This run uses the IHP SG13G2 PDK with a modified .lib file. The gates' delay, capacitance and power values were changed, so the results differ from those of the original IHP SG13G2. The other PDK files (.lef, .gds, wire RC) are unchanged.

==> src/rtl/change_dispenser.sv <==
// change_dispenser
// Sequential change-return engine. Latches a change amount on start and pays
// it out as a series of handshaked coin requests, greedy over two
// denominations, falling back to the low coin when the high hopper is empty.
// A remainder that cannot be paid raises a one-cycle fault pulse.
//
// Ports:
//   clk, rst_n            clock, synchronous active-low reset
//   start, amount         dispense request and value (accepted only in IDLE)
//   en                    dispense enable; low pauses before the next coin
//   hi_empty, lo_empty    hopper empty flags
//   coin_ack              hopper accepted the pending coin request
//   coin_valid, coin_sel  coin request and denomination (1 = high)
//   busy, done, fault     status; done/fault are one-cycle pulses
//   remaining, coin_count value still owed, coins issued (saturating)
module change_dispenser #(
  parameter int AMT_W    = 8,
  parameter int DENOM_HI = 5,
  parameter int DENOM_LO = 1
) (
  input  logic             clk,
  input  logic             rst_n,
  input  logic             start,
  input  logic [AMT_W-1:0] amount,
  input  logic             en,
  input  logic             hi_empty,
  input  logic             lo_empty,
  input  logic             coin_ack,
  output logic             coin_valid,
  output logic             coin_sel,
  output logic             busy,
  output logic             done,
  output logic             fault,
  output logic [AMT_W-1:0] remaining,
  output logic [AMT_W-1:0] coin_count
);

  localparam logic [AMT_W-1:0] HI_V = AMT_W'(DENOM_HI);
  localparam logic [AMT_W-1:0] LO_V = AMT_W'(DENOM_LO);

  typedef enum logic [2:0] {
    S_IDLE, S_SELECT, S_ISSUE, S_DONE, S_FAULT
  } state_t;

  state_t           r_state, w_next;
  logic [AMT_W-1:0] r_remaining, r_coin_count;
  logic             r_coin_sel;
  logic             w_can_hi, w_can_lo;

  // Greedy choice: high coin first, low coin as fallback.
  assign w_can_hi = (r_remaining >= HI_V) && !hi_empty;
  assign w_can_lo = (r_remaining >= LO_V) && !lo_empty;

  // State register
  always_ff @(posedge clk) begin
    if (!rst_n) r_state <= S_IDLE;
    else        r_state <= w_next;
  end

  // Next-state logic
  always_comb begin
    w_next = r_state;
    case (r_state)
      S_IDLE:   if (start) w_next = (amount != '0) ? S_SELECT : S_DONE;
      S_SELECT: begin
        if (r_remaining == '0)          w_next = S_DONE;
        else if (en) begin
          if (w_can_hi || w_can_lo)     w_next = S_ISSUE;
          else                          w_next = S_FAULT;
        end
      end
      S_ISSUE:  if (coin_ack) w_next = S_SELECT;
      S_DONE:   w_next = S_IDLE;
      S_FAULT:  w_next = S_IDLE;
      default:  w_next = S_IDLE;
    endcase
  end

  // Datapath: amount tracking, coin count and latched denomination.
  // coin_sel is captured in SELECT so it stays stable through ISSUE even if
  // hopper flags change while the request is outstanding.
  always_ff @(posedge clk) begin
    if (!rst_n) begin
      r_remaining  <= '0;
      r_coin_count <= '0;
      r_coin_sel   <= 1'b0;
    end else begin
      case (r_state)
        S_IDLE: if (start && amount != '0) begin
          r_remaining  <= amount;
          r_coin_count <= '0;
        end
        S_SELECT: if (r_remaining != '0 && en) begin
          if (w_can_hi)      r_coin_sel <= 1'b1;
          else if (w_can_lo) r_coin_sel <= 1'b0;
        end
        S_ISSUE: if (coin_ack) begin
          // SELECT guaranteed remaining >= chosen denomination
          r_remaining  <= r_remaining - (r_coin_sel ? HI_V : LO_V);
          if (r_coin_count != '1) r_coin_count <= r_coin_count + 1'b1;
        end
        default: ;
      endcase
    end
  end

  // Output decode (from registered state only)
  always_comb begin
    coin_valid = (r_state == S_ISSUE);
    coin_sel   = r_coin_sel;
    busy       = (r_state != S_IDLE);
    done       = (r_state == S_DONE);
    fault      = (r_state == S_FAULT);
    remaining  = r_remaining;
    coin_count = r_coin_count;
  end

endmodule

==> config.mk <==
export PLATFORM = ihp-sg13g2
export DESIGN_NAME = change_dispenser
export DESIGN_NICKNAME = d
export VERILOG_FILES = /design/src/rtl/change_dispenser.sv
export SDC_FILE = /design/constraint.sdc
export NUM_CORES = 1
export LEC_CHECK = 0
export BUFFER_PORTS_ARGS = -buffer_cell sg13g2_buf_2
export CORE_MARGIN = 20
export CORE_UTILIZATION = 55
export CTS_BUF_LIST = sg13g2_buf_8
export DETAILED_ROUTE_END_ITERATION = 8
export LIB_FILES = /design/modified/sg13g2_stdcell_typ_1p20V_25C.lib
export PLACE_DENSITY = 0.84
export SYNTH_ARGS = -nofsm -noshare
export SYNTH_HDL_FRONTEND = slang
export SYNTH_SLANG_ARGS = --single-unit
==> constraint.sdc <==
create_clock -name clk -period 2.29 [get_ports clk]
set_input_delay 0 -clock clk [delete_from_list [all_inputs] [get_ports clk]]
set_output_delay 0 -clock clk [all_outputs]
set_load 0.005 [all_outputs]
==> ihp-sg13g2_excerpts/config.mk <==
# From ihp-sg13g2/config.mk (excerpt)
# The design's config.mk overrides what is set with ?=.
export DONT_USE_CELLS += \
sg13g2_lgcp_1 \
sg13g2_sighold \
sg13g2_slgcp_1 \
sg13g2_dfrbp_2
export IO_PLACER_V ?= Metal2
export IO_PLACER_H ?= Metal3
export MIN_ROUTING_LAYER    ?= Metal2
export MAX_ROUTING_LAYER    ?= Metal5
==> ihp-sg13g2_excerpts/tech.lef <==
# From ihp-sg13g2/lef/sg13g2_tech.lef (excerpt)
LAYER Metal2
  TYPE ROUTING ;
  DIRECTION VERTICAL ;
  PITCH 0.48 ;
  WIDTH 0.20 ;
END Metal2
LAYER Metal3
  TYPE ROUTING ;
  DIRECTION HORIZONTAL ;
  PITCH 0.42 ;
  WIDTH 0.20 ;
END Metal3
LAYER Metal4
  TYPE ROUTING ;
  DIRECTION VERTICAL ;
  PITCH 0.48 ;
  WIDTH 0.20 ;
END Metal4
LAYER Metal5
  TYPE ROUTING ;
  DIRECTION HORIZONTAL ;
  PITCH 0.42 ;
  WIDTH 0.20 ;
END Metal5
# From ihp-sg13g2/lef/sg13g2_stdcell.lef (excerpt)
SITE CoreSite
  CLASS CORE ;
  SIZE 0.48 BY 3.78 ;
END CoreSite
==> ihp-sg13g2_excerpts/setRC.tcl <==
# From ihp-sg13g2/setRC.tcl (excerpt)
# kohm/um and pF/um, for estimates until the routed wires are extracted.
set_layer_rc -layer Metal2 -resistance 2.53519E-03 -capacitance 1.69121E-04
set_layer_rc -layer Metal3 -resistance 1.54329E-03 -capacitance 1.82832E-04
set_layer_rc -layer Metal4 -resistance 6.31424E-04 -capacitance 1.66454E-04
set_layer_rc -layer Metal5 -resistance 6.84051E-04 -capacitance 8.57431E-05
set_wire_rc -signal -resistance 2.07259E-03 -capacitance 1.73072E-04
set_wire_rc -clock -resistance 2.48603E-03 -capacitance 1.44812E-04
==> ihp-sg13g2_excerpts/modified/cells.lib <==
/* modified .lib: these are not the original PDK's values */
/* An excerpt, not the whole library; the values are the modified ones that the flow read. Cells:
   for some kinds of gate, the type with the most total area after synthesis of run 1. It also
   covers part of the worst setup path after layout of run 1. Delay tables are given for some arcs
   of that path, cut to the rows and columns near its slews and loads. Where several tables fit an
   arc's edges, the slowest sets its delay; tables that set no delay on this path are left out. The
   other tables are samples, cut to their first index points. Everything else is left out. */
/* /design/modified/sg13g2_stdcell_typ_1p20V_25C.lib (modified) */
library (sg13g2_stdcell_typ_1p20V_25C) {
  delay_model : table_lookup;
  capacitive_load_unit (1,pf);
  leakage_power_unit : "1pW";
  time_unit : "1ns";
  voltage_unit : "1V";
  nom_voltage : 1.2;
  power_lut_template (POWER_7x7ds1) {
    variable_1 : input_transition_time;
    variable_2 : total_output_net_capacitance;
  }
  lu_table_template (TIMING_DELAY_7x7ds1) {
    variable_1 : input_net_transition;
    variable_2 : total_output_net_capacitance;
  }
  power_lut_template (passive_POWER_7x1ds1) {
    variable_1 : input_transition_time;
  }
  cell (sg13g2_a21oi_1) {
    area : 9.072;
    cell_leakage_power : 133.938;
    pin (Y) {
      direction : "output";
      function : "!((A1*A2)+B1)";
      internal_power () {
        related_pin : "B1";
        rise_power (POWER_7x7ds1) {
          index_1 ("0.0186, 0.0966");
          index_2 ("0.001, 0.0234, 0.039");
          values ( \
            "0.0019843, 0.00238021, 0.00234369", \
            "0.00193171, 0.00216001, 0.00220251" \
          );
        }
      }
    }
    pin (A1) {
      direction : "input";
      capacitance : 0.00440032;
    }
    pin (A2) {
      direction : "input";
      capacitance : 0.00445226;
    }
    pin (B1) {
      direction : "input";
      capacitance : 0.0042023;
    }
  }
  cell (sg13g2_a221oi_1) {
    area : 14.5152;
    pin (Y) {
      direction : "output";
      function : "!((A1*A2)+(B1*B2)+C1)";
      timing () {
        related_pin : "A1";
        timing_sense : negative_unate;
        timing_type : combinational;
        when : "(A2 * B1 * !B2 * !C1)";
        cell_rise (TIMING_DELAY_7x7ds1) {
          index_1 ("0.0186, 0.0966");
          index_2 ("0.001, 0.0234");
          values ( \
            "0.148438, 0.427216", \
            "0.18784, 0.469542" \
          );
        }
      }
    }
    pin (A1) {
      direction : "input";
      capacitance : 0.00433116;
    }
    pin (A2) {
      direction : "input";
      capacitance : 0.00438361;
    }
    pin (B1) {
      direction : "input";
      capacitance : 0.00426981;
    }
    pin (B2) {
      direction : "input";
      capacitance : 0.00441006;
    }
    pin (C1) {
      direction : "input";
      capacitance : 0.00416961;
    }
  }
  cell (sg13g2_and2_1) {
    area : 9.072;
    cell_leakage_power : 138.986;
    pin (X) {
      direction : "output";
      function : "(A*B)";
      timing () {
        related_pin : "A";
        timing_sense : positive_unate;
        timing_type : combinational;
        cell_rise (TIMING_DELAY_7x7ds1) {
          index_1 ("0.0186, 0.0966");
          index_2 ("0.001, 0.0234");
          values ( \
            "0.0755791, 0.153993", \
            "0.112275, 0.191799" \
          );
        }
      }
    }
    pin (A) {
      direction : "input";
      capacitance : 0.00363586;
    }
    pin (B) {
      direction : "input";
      capacitance : 0.00362665;
    }
  }
  cell (sg13g2_buf_1) {
    area : 7.2576;
    cell_leakage_power : 184.229;
    pin (X) {
      direction : "output";
      function : "A";
      timing () {
        related_pin : "A";
        timing_sense : positive_unate;
        timing_type : combinational;
        cell_rise (TIMING_DELAY_7x7ds1) {
          index_1 ("0.174, 0.3294");
          index_2 ("0.0234, 0.039");
          values ( \
            "0.256168, 0.321515", \
            "0.304056, 0.369279" \
          );
        }
      }
    }
    pin (A) {
      direction : "input";
      capacitance : 0.00287451;
    }
  }
  cell (sg13g2_dfrbpq_1) {
    area : 48.9888;
    cell_leakage_power : 791.3;
    pin (Q) {
      direction : "output";
      function : "IQ";
      timing () {
        related_pin : "CLK";
        timing_sense : non_unate;
        timing_type : rising_edge;
        cell_rise (TIMING_DELAY_7x7ds1) {
          index_1 ("0.0186, 0.0966, 0.174");
          index_2 ("0.001, 0.0234, 0.039");
          values ( \
            "0.281362, 0.398801, 0.47677", \
            "0.348989, 0.467464, 0.545641", \
            "0.395194, 0.51345, 0.591608" \
          );
        }
      }
    }
    pin (CLK) {
      direction : "input";
      capacitance : 0.00418222;
      internal_power () {
        rise_power (passive_POWER_7x1ds1) {
          index_1 ("0.0186, 0.0966");
          values ( \
            "0.00872697, 0.0084218" \
          );
        }
      }
    }
    pin (D) {
      direction : "input";
      capacitance : 0.00214363;
    }
    pin (RESET_B) {
      direction : "input";
      capacitance : 0.00768086;
    }
    ff (IQ,IQN) {
      clear : "RESET_B'";
      clocked_on : "CLK";
      next_state : "D";
    }
  }
  cell (sg13g2_inv_1) {
    area : 5.4432;
    cell_leakage_power : 90.7246;
    pin (Y) {
      direction : "output";
      function : "!(A)";
    }
    pin (A) {
      direction : "input";
      capacitance : 0.00410045;
    }
  }
  cell (sg13g2_inv_4) {
    area : 10.8864;
    pin (Y) {
      direction : "output";
      function : "!(A)";
      timing () {
        related_pin : "A";
        timing_sense : negative_unate;
        timing_type : combinational;
        cell_fall (TIMING_DELAY_7x7ds1) {
          index_1 ("0.0966, 0.174, 0.3294, 0.6408");
          index_2 ("0.001, 0.0936");
          values ( \
            "0.0476506, 0.175339", \
            "0.0595015, 0.225924", \
            "0.0742837, 0.301658", \
            "0.0943037, 0.413271" \
          );
        }
      }
    }
    pin (A) {
      direction : "input";
      capacitance : 0.0160462;
    }
  }
  cell (sg13g2_mux2_1) {
    area : 18.144;
    cell_leakage_power : 450.8;
    pin (X) {
      direction : "output";
      function : "(!S*A0)+(S*A1)";
      timing () {
        related_pin : "S";
        timing_sense : negative_unate;
        timing_type : combinational;
        when : "(A0 * !A1)";
        cell_rise (TIMING_DELAY_7x7ds1) {
          index_1 ("0.0966, 0.174");
          index_2 ("0.001, 0.0234, 0.039");
          values ( \
            "0.232226, 0.340406, 0.408573", \
            "0.264534, 0.372673, 0.440717" \
          );
        }
      }
    }
    pin (A0) {
      direction : "input";
      capacitance : 0.0040318;
    }
    pin (A1) {
      direction : "input";
      capacitance : 0.00418268;
    }
    pin (S) {
      direction : "input";
      capacitance : 0.00732295;
    }
  }
  cell (sg13g2_nand2_1) {
    area : 7.2576;
    cell_leakage_power : 73.9335;
    pin (Y) {
      direction : "output";
      function : "!(A*B)";
    }
    pin (A) {
      direction : "input";
      capacitance : 0.00378057;
    }
    pin (B) {
      direction : "input";
      capacitance : 0.00390134;
    }
  }
  cell (sg13g2_nand4_1) {
    area : 10.8864;
    pin (Y) {
      direction : "output";
      function : "!(A*B*C*D)";
      timing () {
        related_pin : "D";
        timing_sense : negative_unate;
        timing_type : combinational;
        cell_fall (TIMING_DELAY_7x7ds1) {
          index_1 ("0.174, 0.3294");
          index_2 ("0.001, 0.0234");
          values ( \
            "0.13662, 0.338511", \
            "0.164689, 0.382336" \
          );
        }
      }
    }
    pin (A) {
      direction : "input";
      capacitance : 0.00376105;
    }
    pin (B) {
      direction : "input";
      capacitance : 0.00394355;
    }
    pin (C) {
      direction : "input";
      capacitance : 0.00396808;
    }
    pin (D) {
      direction : "input";
      capacitance : 0.00392914;
    }
  }
  cell (sg13g2_nor2_1) {
    area : 7.2576;
    cell_leakage_power : 87.8989;
    pin (Y) {
      direction : "output";
      function : "!(A+B)";
      timing () {
        related_pin : "A";
        timing_sense : negative_unate;
        timing_type : combinational;
        cell_rise (TIMING_DELAY_7x7ds1) {
          index_1 ("0.0186, 0.0966, 0.174");
          index_2 ("0.001, 0.0234");
          values ( \
            "0.0432063, 0.178105", \
            "0.0675789, 0.210161", \
            "0.080822, 0.238132" \
          );
        }
      }
    }
    pin (A) {
      direction : "input";
      capacitance : 0.00407451;
    }
    pin (B) {
      direction : "input";
      capacitance : 0.00391154;
    }
  }
  cell (sg13g2_o21ai_1) {
    area : 9.072;
    cell_leakage_power : 130.439;
    pin (Y) {
      direction : "output";
      function : "!((A1+A2)*B1)";
      timing () {
        related_pin : "A1";
        timing_sense : negative_unate;
        timing_type : combinational;
        cell_rise (TIMING_DELAY_7x7ds1) {
          index_1 ("0.0186, 0.0966, 0.174");
          index_2 ("0.001, 0.0234");
          values ( \
            "0.0641678, 0.214682", \
            "0.0915344, 0.245791", \
            "0.109329, 0.272414" \
          );
        }
      }
      internal_power () {
        related_pin : "B1";
        rise_power (POWER_7x7ds1) {
          index_1 ("0.0186, 0.0966");
          index_2 ("0.001, 0.0234, 0.039");
          values ( \
            "0.00134639, 0.00175468, 0.00174862", \
            "0.00122446, 0.00156704, 0.00159802" \
          );
        }
      }
    }
    pin (A1) {
      direction : "input";
      capacitance : 0.00401214;
    }
    pin (A2) {
      direction : "input";
      capacitance : 0.00397531;
    }
    pin (B1) {
      direction : "input";
      capacitance : 0.00381946;
    }
  }
  cell (sg13g2_or2_1) {
    area : 9.072;
    cell_leakage_power : 167.747;
    pin (X) {
      direction : "output";
      function : "(A+B)";
      timing () {
        related_pin : "A";
        timing_sense : positive_unate;
        timing_type : combinational;
        cell_rise (TIMING_DELAY_7x7ds1) {
          index_1 ("0.0186, 0.0966");
          index_2 ("0.001, 0.0234, 0.039");
          values ( \
            "0.055803, 0.121118, 0.164116", \
            "0.0925951, 0.158428, 0.201479" \
          );
        }
      }
    }
    pin (A) {
      direction : "input";
      capacitance : 0.00325875;
    }
    pin (B) {
      direction : "input";
      capacitance : 0.0030322;
    }
  }
  cell (sg13g2_tiehi) {
    area : 7.2576;
    cell_leakage_power : 70.8406;
    pin (L_HI) {
      direction : "output";
      function : "1";
    }
  }
  cell (sg13g2_xnor2_1) {
    area : 14.5152;
    cell_leakage_power : 331.104;
    pin (Y) {
      direction : "output";
      function : "!(A^B)";
      timing () {
        related_pin : "A";
        timing_sense : non_unate;
        timing_type : combinational;
        cell_rise (TIMING_DELAY_7x7ds1) {
          index_1 ("0.0186, 0.0966");
          index_2 ("0.001, 0.0234");
          values ( \
            "0.0609236, 0.208785", \
            "0.0917703, 0.244813" \
          );
        }
      }
    }
    pin (A) {
      direction : "input";
      capacitance : 0.00607153;
    }
    pin (B) {
      direction : "input";
      capacitance : 0.00549537;
    }
  }
}
(results with the modified .lib)
# [Use of the excerpt's cells after synthesis of run 1]
[synth_cells_by_type] lib_cell="dfrbpq_1" n=20 total_area_um2=979.8
[synth_cells_by_type] lib_cell="a21oi_1" n=25 total_area_um2=226.8
[synth_cells_by_type] lib_cell="o21ai_1" n=19 total_area_um2=172.4
[synth_cells_by_type] lib_cell="nor2_1" n=15 total_area_um2=108.9
[synth_cells_by_type] lib_cell="mux2_1" n=5 total_area_um2=90.7
[synth_cells_by_type] lib_cell="inv_1" n=14 total_area_um2=76.2
[synth_cells_by_type] lib_cell="nand2_1" n=9 total_area_um2=65.3
[synth_cells_by_type] lib_cell="and2_1" n=6 total_area_um2=54.4
[synth_cells_by_type] lib_cell="a221oi_1" n=3 total_area_um2=43.5
[synth_cells_by_type] lib_cell="nand4_1" n=3 total_area_um2=32.7
[synth_cells_by_type] lib_cell="buf_1" n=4 total_area_um2=29.0
[synth_cells_by_type] lib_cell="or2_1" n=2 total_area_um2=18.1
[synth_cells_by_type] lib_cell="xnor2_1" n=1 total_area_um2=14.5
[synth_cells_by_type] lib_cell="inv_4" n=1 total_area_um2=10.9
[synth_cells_by_type] lib_cell="tiehi" n=1 total_area_um2=7.3
[synth_cells_by_type] lib_cell="other types (16)" n=44 total_area_um2=475.3
[synth_cells_by_type] lib_cell="all cells" n=172 total_area_um2=2405.9

# [Slew, load and delay along the final worst setup path of run 1]
# Loads are pin plus wire capacitance. Wire resistance can move a delay away from a plain table lookup.
[layout_launch] kind="reg-to-reg" launch_clk_at_ns=0.2366
[layout_arcs] lib_cell="dfrbpq_1" arc="CLK->Q" edge_in_out="rise->rise" wire_delay_in_ns=0.0000 input_transition_ns=0.0439 fanout=4 output_load_pF=0.0249 arc_delay_ns=0.4286
[layout_arcs] lib_cell="buf_2" arc="A->X" edge_in_out="rise->rise" wire_delay_in_ns=0.0003 input_transition_ns=0.1927 fanout=8 output_load_pF=0.0602 arc_delay_ns=0.3200
[layout_arcs] lib_cell="inv_4" arc="A->Y" edge_in_out="rise->fall" wire_delay_in_ns=0.0011 input_transition_ns=0.1950 fanout=7 output_load_pF=0.0350 arc_delay_ns=0.1255
[layout_arcs] lib_cell="a221oi_1" arc="A1->Y" edge_in_out="fall->rise" wire_delay_in_ns=0.0001 input_transition_ns=0.0922 fanout=1 output_load_pF=0.0054 arc_delay_ns=0.2408
[layout_arcs] lib_cell="buf_1" arc="A->X" edge_in_out="rise->rise" wire_delay_in_ns=0.0001 input_transition_ns=0.1867 fanout=7 output_load_pF=0.0325 arc_delay_ns=0.2979
[layout_arcs] lib_cell="nand4_1" arc="D->Y" edge_in_out="rise->fall" wire_delay_in_ns=0.0002 input_transition_ns=0.2077 fanout=1 output_load_pF=0.0079 arc_delay_ns=0.2060
[layout_arcs] lib_cell="mux2_1" arc="S->X" edge_in_out="fall->rise" wire_delay_in_ns=0.0000 input_transition_ns=0.1640 fanout=1 output_load_pF=0.0026 arc_delay_ns=0.2680
[layout_path_end] arrival_ns=2.1251 required_time_ns=2.3111 path_slack_ns=0.1859

(results with the modified .lib)
==> metrics, run 1 <==
outcome complete, no violations; core area between 3000 and 4000 um^2; vias in the first global route 1349; post-CTS sizing 0; Synth Warn # 1; Tcrit/Tclk final roughly nine tenths; top post-synthesis cells by area dfrbpq_1 41%, a21oi_1 9.4%, o21ai_1 7.2%, nor2_1 4.5%, mux2_1 3.8%; register area about 980 um^2; leak pwr between 90 and 100 nW; full die area roughly 11000 um^2; total track usage approximately 6.8%; Yosys reg bits 20; final setup vio count 0; total power draw around 930 uW; tapcells inserted 0; Starting Density 60.5%; # rows 16; DP HPWL about 4200 um; largest area contributor in the netlist dfrbpq_1; via/cell ratio ~5.7; P per Cell Area between 300 and 400 nW/um^2; design area between 2000 and 3000 um^2; multi-input logic area between 1000 and 1500 um^2; Die H ~110 um; initial antenna violation count 0; kind of critical path reg -> reg; root buf cell buf_8; Die Wd ~110 um; Slew HR a little over four fifths; Nets between 200 and 300; max-cap violations 0; max-fanout violation count 0; register area share after synthesis 40.7%; Data arrival, critical path roughly 2.1 ns; synthesized instance count roughly 170; CTS clk-pin slew, worst paths roughly 0.040 ns; worst slew pin tran 0.408 ns; DRC errors left 0; Post-CTS Setup Bufs 0; Req. time, crit path roughly 2.3 ns; gr ovfl total 0; setup TNS 0 ns; fmax ~480 MHz; Sink Count 20; Avg Inst Size Synth 14.0 um^2; Fillers 197; hold crit path type in -> reg; Post-Syn Area ~2400 um^2; Cell variety after synth 31; placed cell area approximately 2900 um^2; DR WL/cell 21.8 um; RSZ-0062 raised after global routing no; Ports 36; CTS tree done; largest net degree at the start of global routing 9; port bufs 35; worst skew pair latency about 0.24 ns; crit path launch type flop; CTS HTree Levels 2; first-pass GRT wire length 8240 um; Critical Path Fanout Max 8; Synth top area share 40.7%; drt pass-1 iters 4; Initial DRC Count 140; clk buf depth 2; Slew Viols, Final 0; gpl congestion 0.500; Post-DRT Antenna Nets 0; DR vias 1331; ratio of cells with drive above 1 in the final layout 20.5%; final hold violation count 0; Fin Clk Skew 0.00261 ns; Routed WL 5110 um; Final Critical Period between 2 and 2.5 ns; diodes inserted 0; Worst setup EP type flop; Area Growth Syn to Fin 24.1%; Num CTS Buffers 5; # hold bufs at CTS 0; peak supply drop around 3 mV
-- metrics by stage --
stage	cells	util (%)	hold WS [ns]	setup WS [ns]
2_1_floorplan	191	-	0.139	0.369
3_3_place_gp	229	72.1	0.306	0.326
3_5_place_dp	229	72.1	0.315	0.221
4_1_cts	234	75.1	0.0534	0.196
5_1_grt	234	75.1	0.0749	0.0677
6_report	234	75.1	0.0632	0.186
-- registers in the layout (all words and copies together) (netlist names) --
signal / cells
coin_count: 8
remaining: 8
r_state: 3
coin_sel: 1
-- cell type report --
type                    count  area share [%]
repair buffers             43            12.6
inverters                  15            2.92
clock buffers               5            3.95
multi-input cells         131            42.8
tie cells                  20            4.86
flip-flops and latches     20            32.8
-- critical path, stage by stage, from the launching register on --
cell      delay, ns
dfrbpq_1       0.43
buf_2          0.32
inv_4          0.13
a221oi_1       0.24
buf_1          0.30
nand4_1        0.21
mux2_1         0.27
-- report_power, final --
part	switching, mW	total [mW]	internal [mW]
clock network	0.113	0.253	0.140
registers	0.0268	0.429	0.402
logic	0.173	0.250	0.0774
-- cell usage in the layout, fill, tap and decap left out, types with 2 or more instances in the layout --
cell type  netlist  final
nand2b_1         6      6
mux2_1           5      5
tiehi            1     20
inv_1           14     14
buf_8            1      5
nand3_1          5      5
buf_1            4      7
nand2_1          9      9
and2_1           6      6
buf_2            0     36
and4_2           2      2
nor3_1          10     10
o21ai_1         19     19
nor4_1           5      5
nor2_1          15     15
a21oi_1         25     25
a221oi_1         3      3
nor2b_1          3      3
nand4_1          3      3
or2_1            2      2
a21o_1           4      4
dfrbpq_1        20     20
-- kinds of logic (layout without fill, tap and decap cells) --
group	count (synthesis)	count (layout)	share of synthesized area, %
other cells	1	20	0.302
flops	20	20	40.7
mux	5	5	3.77
compound gates	52	52	21.0
buf+inv	20	63	5.81
xor+xnor	1	1	0.603
simple gates	73	73	27.8
-- layer usage --
layer   track usage, %  up-vias  wire length [um]  part of all wire, %
Metal4               0        0               140                  2.7
Metal5               0        -                 0                    0
Metal2            18.0      567              2720                   53
Metal3            10.1       34              2250                   44
Metal1               -      730                 -                    -
-- final timing paths --
path              slack, ns         start             to  cells past startpoint
setup / recovery       0.19    r_state[1]  coin_count[3]                      6
hold / removal         0.06            en     r_state[2]                      3
setup reg to reg       0.19    r_state[1]  coin_count[3]                      6
hold reg to reg        0.57  remaining[1]   remaining[1]                      2
-- synthesized netlist by cell type --
master and instances:
nand4_1 3, nand3b_1 1, o21ai_1 19, a21o_1 4
nand3_1 5, or3_1 1, dfrbpq_1 20, inv_1 14
nor3_1 10, buf_8 1, nand2_2 1, or4_1 1
a22oi_1 1, nor2_2 1, xnor2_1 1, nand2_1 9
nor4_1 5, buf_1 4, and4_2 2, nor2b_1 3
and2_2 1, a21oi_1 25, tiehi 1, mux2_1 5
a221oi_1 3, nand2b_1 6, or2_1 2, and3_2 1
nor2_1 15, and2_1 6, inv_4 1
No activity file was read; power rests on OpenSTA's default activity.
==> run 2: changes to the inputs <==
CORE_ASPECT_RATIO = 0.8   (was default)
CORE_UTILIZATION = 50   (was 55)
PLACE_DENSITY = 0.81   (was 0.84)
clock period = 1.86 ns   (was 2.29 ns; I/O delays follow)
(results with the modified .lib)
==> metrics, run 2 (same netlist as run 1, synthesis figures left out) <==
outcome complete, but fails checks; violated checks setup timing; Worst setup EP type flop; P per Cell Area 380 nW/um^2 (+22%); initial antenna violation count 0 (unchanged); CTS HTree Levels 2 (unchanged); CTS tree done; # rows 15 (-1); R2R Path Start r_state[1]; hold_sp en; drt pass-1 iters 4 (unchanged); Sink Count 20 (unchanged); CTS clk-pin slew, worst paths 0.05 ns (about the same); max-cap violations 0 (unchanged); Crit. Startpoint r_state[1]; reg-to-reg endpoint coin_count[3]; Cells after DPL 241 (+5.2%); Initial DRC Count 101 (-28%); root buf cell buf_8; vias in the first global route 1521 (+13%); max-fanout violation count 0 (unchanged); full die area 12000 um^2 (+6.5%); setup ws final -0.000520 ns (-0.186 ns); commonest non-fill, non-tap cell in the layout buf_2; crit path launch type flop; multi-input logic area 1280 um^2 (+0.43%); Num CTS Buffers 5 (unchanged); total track usage 6.72% (-0.034 points); Req. time, crit path 1.88 ns (-0.43 ns); Final Critical Period 1.86 ns (-0.244 ns); final setup vio count 1 (+1); gpl congestion 0.515 (+2.8%); ratio of cells with drive above 1 in the final layout 24.1% (+3.6 points); via/cell ratio 5.94 (+4.4%); Fin Clk Skew 0.00337 ns (+0.000761 ns); clk buf depth 2 (unchanged); Nets 267 (+6.4%); largest net degree at the start of global routing 9 (unchanged); Seq pwr share 43.1% (-2.9 points); Slew Viols, Final 0 (unchanged); Ports 36 (unchanged); first-pass GRT wire length 9090 um (+10%); Tcrit/Tclk final 100% (+8.1 points); Non-Filler Instances 253 (+8.1%); RSZ-0062 raised after global routing yes; clock power share 27.4% (+0.3 points); core area 4380 um^2 (+10%); peak supply drop 3.54 mV (+18%); Gate power share 29.5% (+2.6 points); diodes inserted 0 (unchanged); most frequent cells in the layout 39 x buf_2, 24 x a21oi_1, 20 x tiehi, 19 x o21ai_1; sw frac 34.7% (+1.2 points); # hold bufs at CTS 0 (unchanged); Worst R2R Setup Slack -0.0005 ns (-0.19 ns); Post-DRT Antenna Nets 0 (unchanged); Post-Route Utilization 72.6% (-2.5 points); DRC errors left 0 (unchanged); worst reg2reg path depth 6 (unchanged); Worst setup endpoint coin_count[3]; Area Growth Syn to Fin 32.2%; kind of critical path reg -> reg; Die Wd 118 um (+11%); switching power 420 uW (+35%); setup TNS -0.000520 ns (-0.000520 ns); leak pwr 123 nW (+23%); DR WL/cell 22.7 um (+3.9%); DP HPWL 4680 um (+12%); tapcells inserted 0 (unchanged); Starting Density 54.9% (-5.6 points); gr ovfl total 0 (unchanged); Slew HR 86.2% (+2.5 points); Fillers 218 (+11%); port bufs 35 (unchanged); Internal Power 790 uW (+28%); worst skew pair latency 0.24 ns (about the same); worst slew pin tran 0.346 ns (-0.0618 ns); Routed WL 5740 um (+12%); Data arrival, critical path 1.88 ns (-0.25 ns); Critical Path Fanout Max 7 (-1); Die H 102 um (-3.9%); final hold violation count 0 (unchanged); hold crit path type in -> reg; DR vias 1503 (+13%); register area 991 um^2 (+1.1%); fmax 537 MHz (+13%)
==> run 2: changes by cell type in the layout (fill, tap and decap cells not counted) <==
cell | previous run | this run
dfrbpq_1 | 20 | 14
a21oi_2 | 0 | 1
a21oi_1 | 25 | 24
dfrbpq_2 | 0 | 6
buf_8 | 5 | 7
buf_1 | 7 | 17
buf_2 | 36 | 39
buf_4 | 0 | 1
inv_1 | 14 | 17
==> run 2: final cells by class <==
class	instances	share of cell area, %
Inverter	15	2.74
Clock inverter	3	0.513
Clock buffer	5	3.71
Multi-Input combinational cell	131	40.4
Timing Repair Buffer	59	16.9
Tie cell	20	4.56
Sequential cell	20	31.1
==> run 2: worst min-delay path by stage <==
stage	end	slack [ns]	cells after the start
floorplan	remaining[1]	0.14	2
global placement	r_state[2]	0.30	3
detailed placement	r_state[2]	0.32	3
CTS	r_state[2]	0.05	3
global route	r_state[2]	0.08	3
finish	r_state[2]	0.07	3
==> run 2: critical path: stages (launching register included) <==
cell	delay (ns)
dfrbpq_2	0.38
mux2_1	0.30
nand2_2	0.11
a221oi_1	0.16
buf_2	0.25
nand4_1	0.16
mux2_1	0.27
==> run 2: repair_timing <==
action                     in CTS  in global routing
setup endpoints to repair       2                 11
setup buffers                   0                  4
gates cloned                    0                  0
pin swaps                       0                  1
gates resized for setup         1                  5
==> run 2: per-stage QoR <==
step           instance area [um^2]  power [mW]  worst slack (ns)  hold WS [ns]
2_1_floorplan                  2550       0.745           -0.0378         0.139
3_3_place_gp                   2990       0.850            0.0768         0.298
3_5_place_dp                   2990       0.863          -0.00114         0.322
4_1_cts                        3130        1.19            0.0146        0.0519
5_1_grt                        3180        1.27           -0.0620        0.0769
6_report                       3180        1.21         -0.000520        0.0655
==> run 2: routing by layer <==
layer	global-route usage, %	share of wire [%]	vias to the layer above	routed length (um)
Metal3	10.7	44	47	2550
Metal5	0	0.16	-	9
Metal2	16.7	51	692	2920
Metal1	-	-	762	-
Metal4	0.273	4.6	2	264
==> run 2: power groups by stage <==
stage	clock network, mW	logic, mW	registers [mW]
floorplan	0	0.217	0.528
global placement	0	0.327	0.523
detailed placement	0	0.339	0.525
CTS	0.333	0.342	0.518
global route	0.351	0.393	0.525
finish	0.331	0.357	0.522
==> run 3: changes to the inputs <==
CTS_CLUSTER_DIAMETER = 100   (was default)
SETUP_SLACK_MARGIN = 0.1   (was default)
(results with the modified .lib)
==> metrics, run 3 (same netlist as run 1, synthesis figures left out) <==
outcome complete, but fails checks; violated checks setup timing; most frequent cells in the layout 37 x buf_2, 23 x a21oi_1, 23 x buf_1, 20 x tiehi, 19 x o21ai_1; initial antenna violation count 0 (unchanged); leak pwr 122 nW (-0.74%); DRC errors left 0 (unchanged); vias in the first global route 1497 (-1.6%); Metal4 Use GR 0.195% (-0.078 points); peak supply drop 3.51 mV (-1.0%); CTS HTree Levels 2 (unchanged); largest net degree at the start of global routing 9 (unchanged); setup slack at placement -0.0659 ns (-0.0648 ns); ratio of cells with drive above 1 in the final layout 24.3% (+0.21 points); final hold slack 0.0787 ns (+0.0132 ns); max-fanout violation count 0 (unchanged); Die H 102 um (unchanged); clock power share 27.0% (-0.4 points); Gate power share 30.5% (+1.0 points); Starting Density 54.9% (unchanged); Slew HR 83.2% (-3.0 points); Internal Power 798 uW (+1.0%); global-route Metal3 utilization 11.2% (+0.53 points); switching power 423 uW (+0.81%); tapcells inserted 0 (unchanged); crit path launch type flop; Data arrival, critical path 1.82 ns (-0.06 ns); final setup vio count 2 (+1); Worst setup EP type flop; diodes inserted 0 (unchanged); final hold violation count 0 (unchanged); Ports 36 (unchanged); worst skew pair latency 0.24 ns (about the same); Slew Viols, Final 0 (unchanged); Post-Route Utilization 74.2% (+1.7 points); highest cell delay on the worst timing path 0.39 ns (about the same); clk buf depth 2 (unchanged); via/cell ratio 5.98 (+0.61%); root buf cell buf_8; max-cap violations 0 (unchanged); commonest non-fill, non-tap cell in the layout buf_2; full die area 12000 um^2 (unchanged); worst slew pin tran 0.421 ns (+0.0750 ns); Final Critical Period 1.88 ns (+0.0145 ns); Initial DRC Count 108 (+6.9%); Seq pwr share 42.6% (-0.5 points); Fin Clk Skew 0.00565 ns (+0.00228 ns); Post-DRT Antenna Nets 0 (unchanged); port bufs 35 (unchanged); Routed WL 5900 um (+2.7%); hold crit path type in -> reg; kind of critical path reg -> reg; busiest grt layer Metal2; CTS clk-pin slew, worst paths 0.05 ns (about the same); gpl congestion 0.512 (-0.58%); setup ws final -0.0151 ns (-0.0145 ns); Sink Count 20 (unchanged); total power draw 1.22 mW (+0.96%); Slowest cell on crit path dfrbpq_2; Critical Path Fanout Max 5 (-2); critical path cell sequence mux2_1 > nand2_2 > buf_2 > a21oi_2 > buf_8 > o21ai_1 > a221oi_1; Area Growth Syn to Fin 35.2%; Tcrit/Tclk final 101% (+0.78 points); total track usage 6.85% (+0.14 points); Req. time, crit path 1.80 ns (-0.08 ns); setup TNS -0.0272 ns (-0.0267 ns); RSZ-0062 raised after global routing yes; Metal2 usage 16.7% (unchanged); Nets 273 (+2.2%); gr ovfl total 0 (unchanged); fmax 533 MHz (-0.78%); Die Wd 118 um (unchanged); sw frac 34.7% (-0.053 points); core area 4380 um^2 (unchanged); DR vias 1548 (+3.0%); Fillers 201 (-7.8%); first-pass GRT wire length 9300 um (+2.4%); P per Cell Area 375 nW/um^2 (-1.3%); DR WL/cell 22.8 um (+0.35%); drt pass-1 iters 4 (unchanged); CTS tree done; # rows 15 (unchanged); DP HPWL 4820 um (+3.0%); Num CTS Buffers 5 (unchanged)
run 3: cell types whose count changed in the layout (fill, tap and decap cells not counted):
| cell | before | now |
|---|---|---|
| buf_2 | 39 | 37 |
| a21oi_2 | 1 | 2 |
| buf_4 | 1 | 2 |
| nand2_1 | 9 | 8 |
| buf_8 | 7 | 8 |
| a21oi_1 | 24 | 23 |
| buf_1 | 17 | 23 |
| nand2_2 | 1 | 2 |
run 3: worst paths after layout:
| check | cells after the start | startpoint | slack [ns] | end |
|---|---|---|---|---|
| worst max-delay path | 7 | r_state[1] | -0.02 | remaining[0] |
| worst max register to register | 7 | r_state[1] | -0.02 | remaining[0] |
| worst min-delay path | 3 | en | 0.08 | r_state[2] |
| worst min register to register | 2 | coin_count[5] | 0.58 | coin_count[5] |
run 3: power groups by stage:
stage	Clock [mW]	Sequential, mW	Combinational, mW
after floorplan	0	0.528	0.218
after global placement	0	0.523	0.330
after detailed placement	0	0.525	0.343
after CTS	0.333	0.519	0.358
after global routing	0.350	0.523	0.407
final	0.329	0.520	0.372
run 3: worst max-delay path: cells and delay by family, from the launching register on:
| kind | cells | cell delay [ns] |
|---|---|---|
| buffers and inverters | 2 | 0.35 |
| AND/OR/NAND/NOR | 1 | 0.09 |
| AO/OA/AOI/OAI | 3 | 0.47 |
| multiplexers | 1 | 0.29 |
| flip-flops | 1 | 0.39 |
run 3: cell type report:
class                           instances  area, um^2  area share (%)
Multi-Input combinational cell        131        1290            39.8
Tie cell                               20         145            4.46
Timing Repair Buffer                   65         602            18.5
Clock inverter                          3        16.3           0.502
Inverter                               15        87.1            2.68
Sequential cell                        20         991            30.5
Clock buffer                            5         118            3.63
run 3: repair_timing:
| item | CTS | global route |
|---|---|---|
| pin swaps | 2 | 2 |
| hold buffers | 0 | 0 |
| gates resized for setup | 6 | 4 |
| endpoints found under the setup margin | 15 | 15 |
| setup buffers | 5 | 0 |
run 3: metrics by stage:
stage	cell area (um^2)	instances
6_report	3250	259
5_1_grt	3250	259
4_1_cts	3220	259
3_5_place_dp	3030	246
3_3_place_gp	3030	246
2_1_floorplan	2550	191
run 3: per-layer routing:
metal | wire length (um) | vias to the layer above
Metal3 | 2670 | 71
Metal2 | 2910 | 703
Metal5 | 0 | -
Metal1 | - | 774
Metal4 | 322 | 0
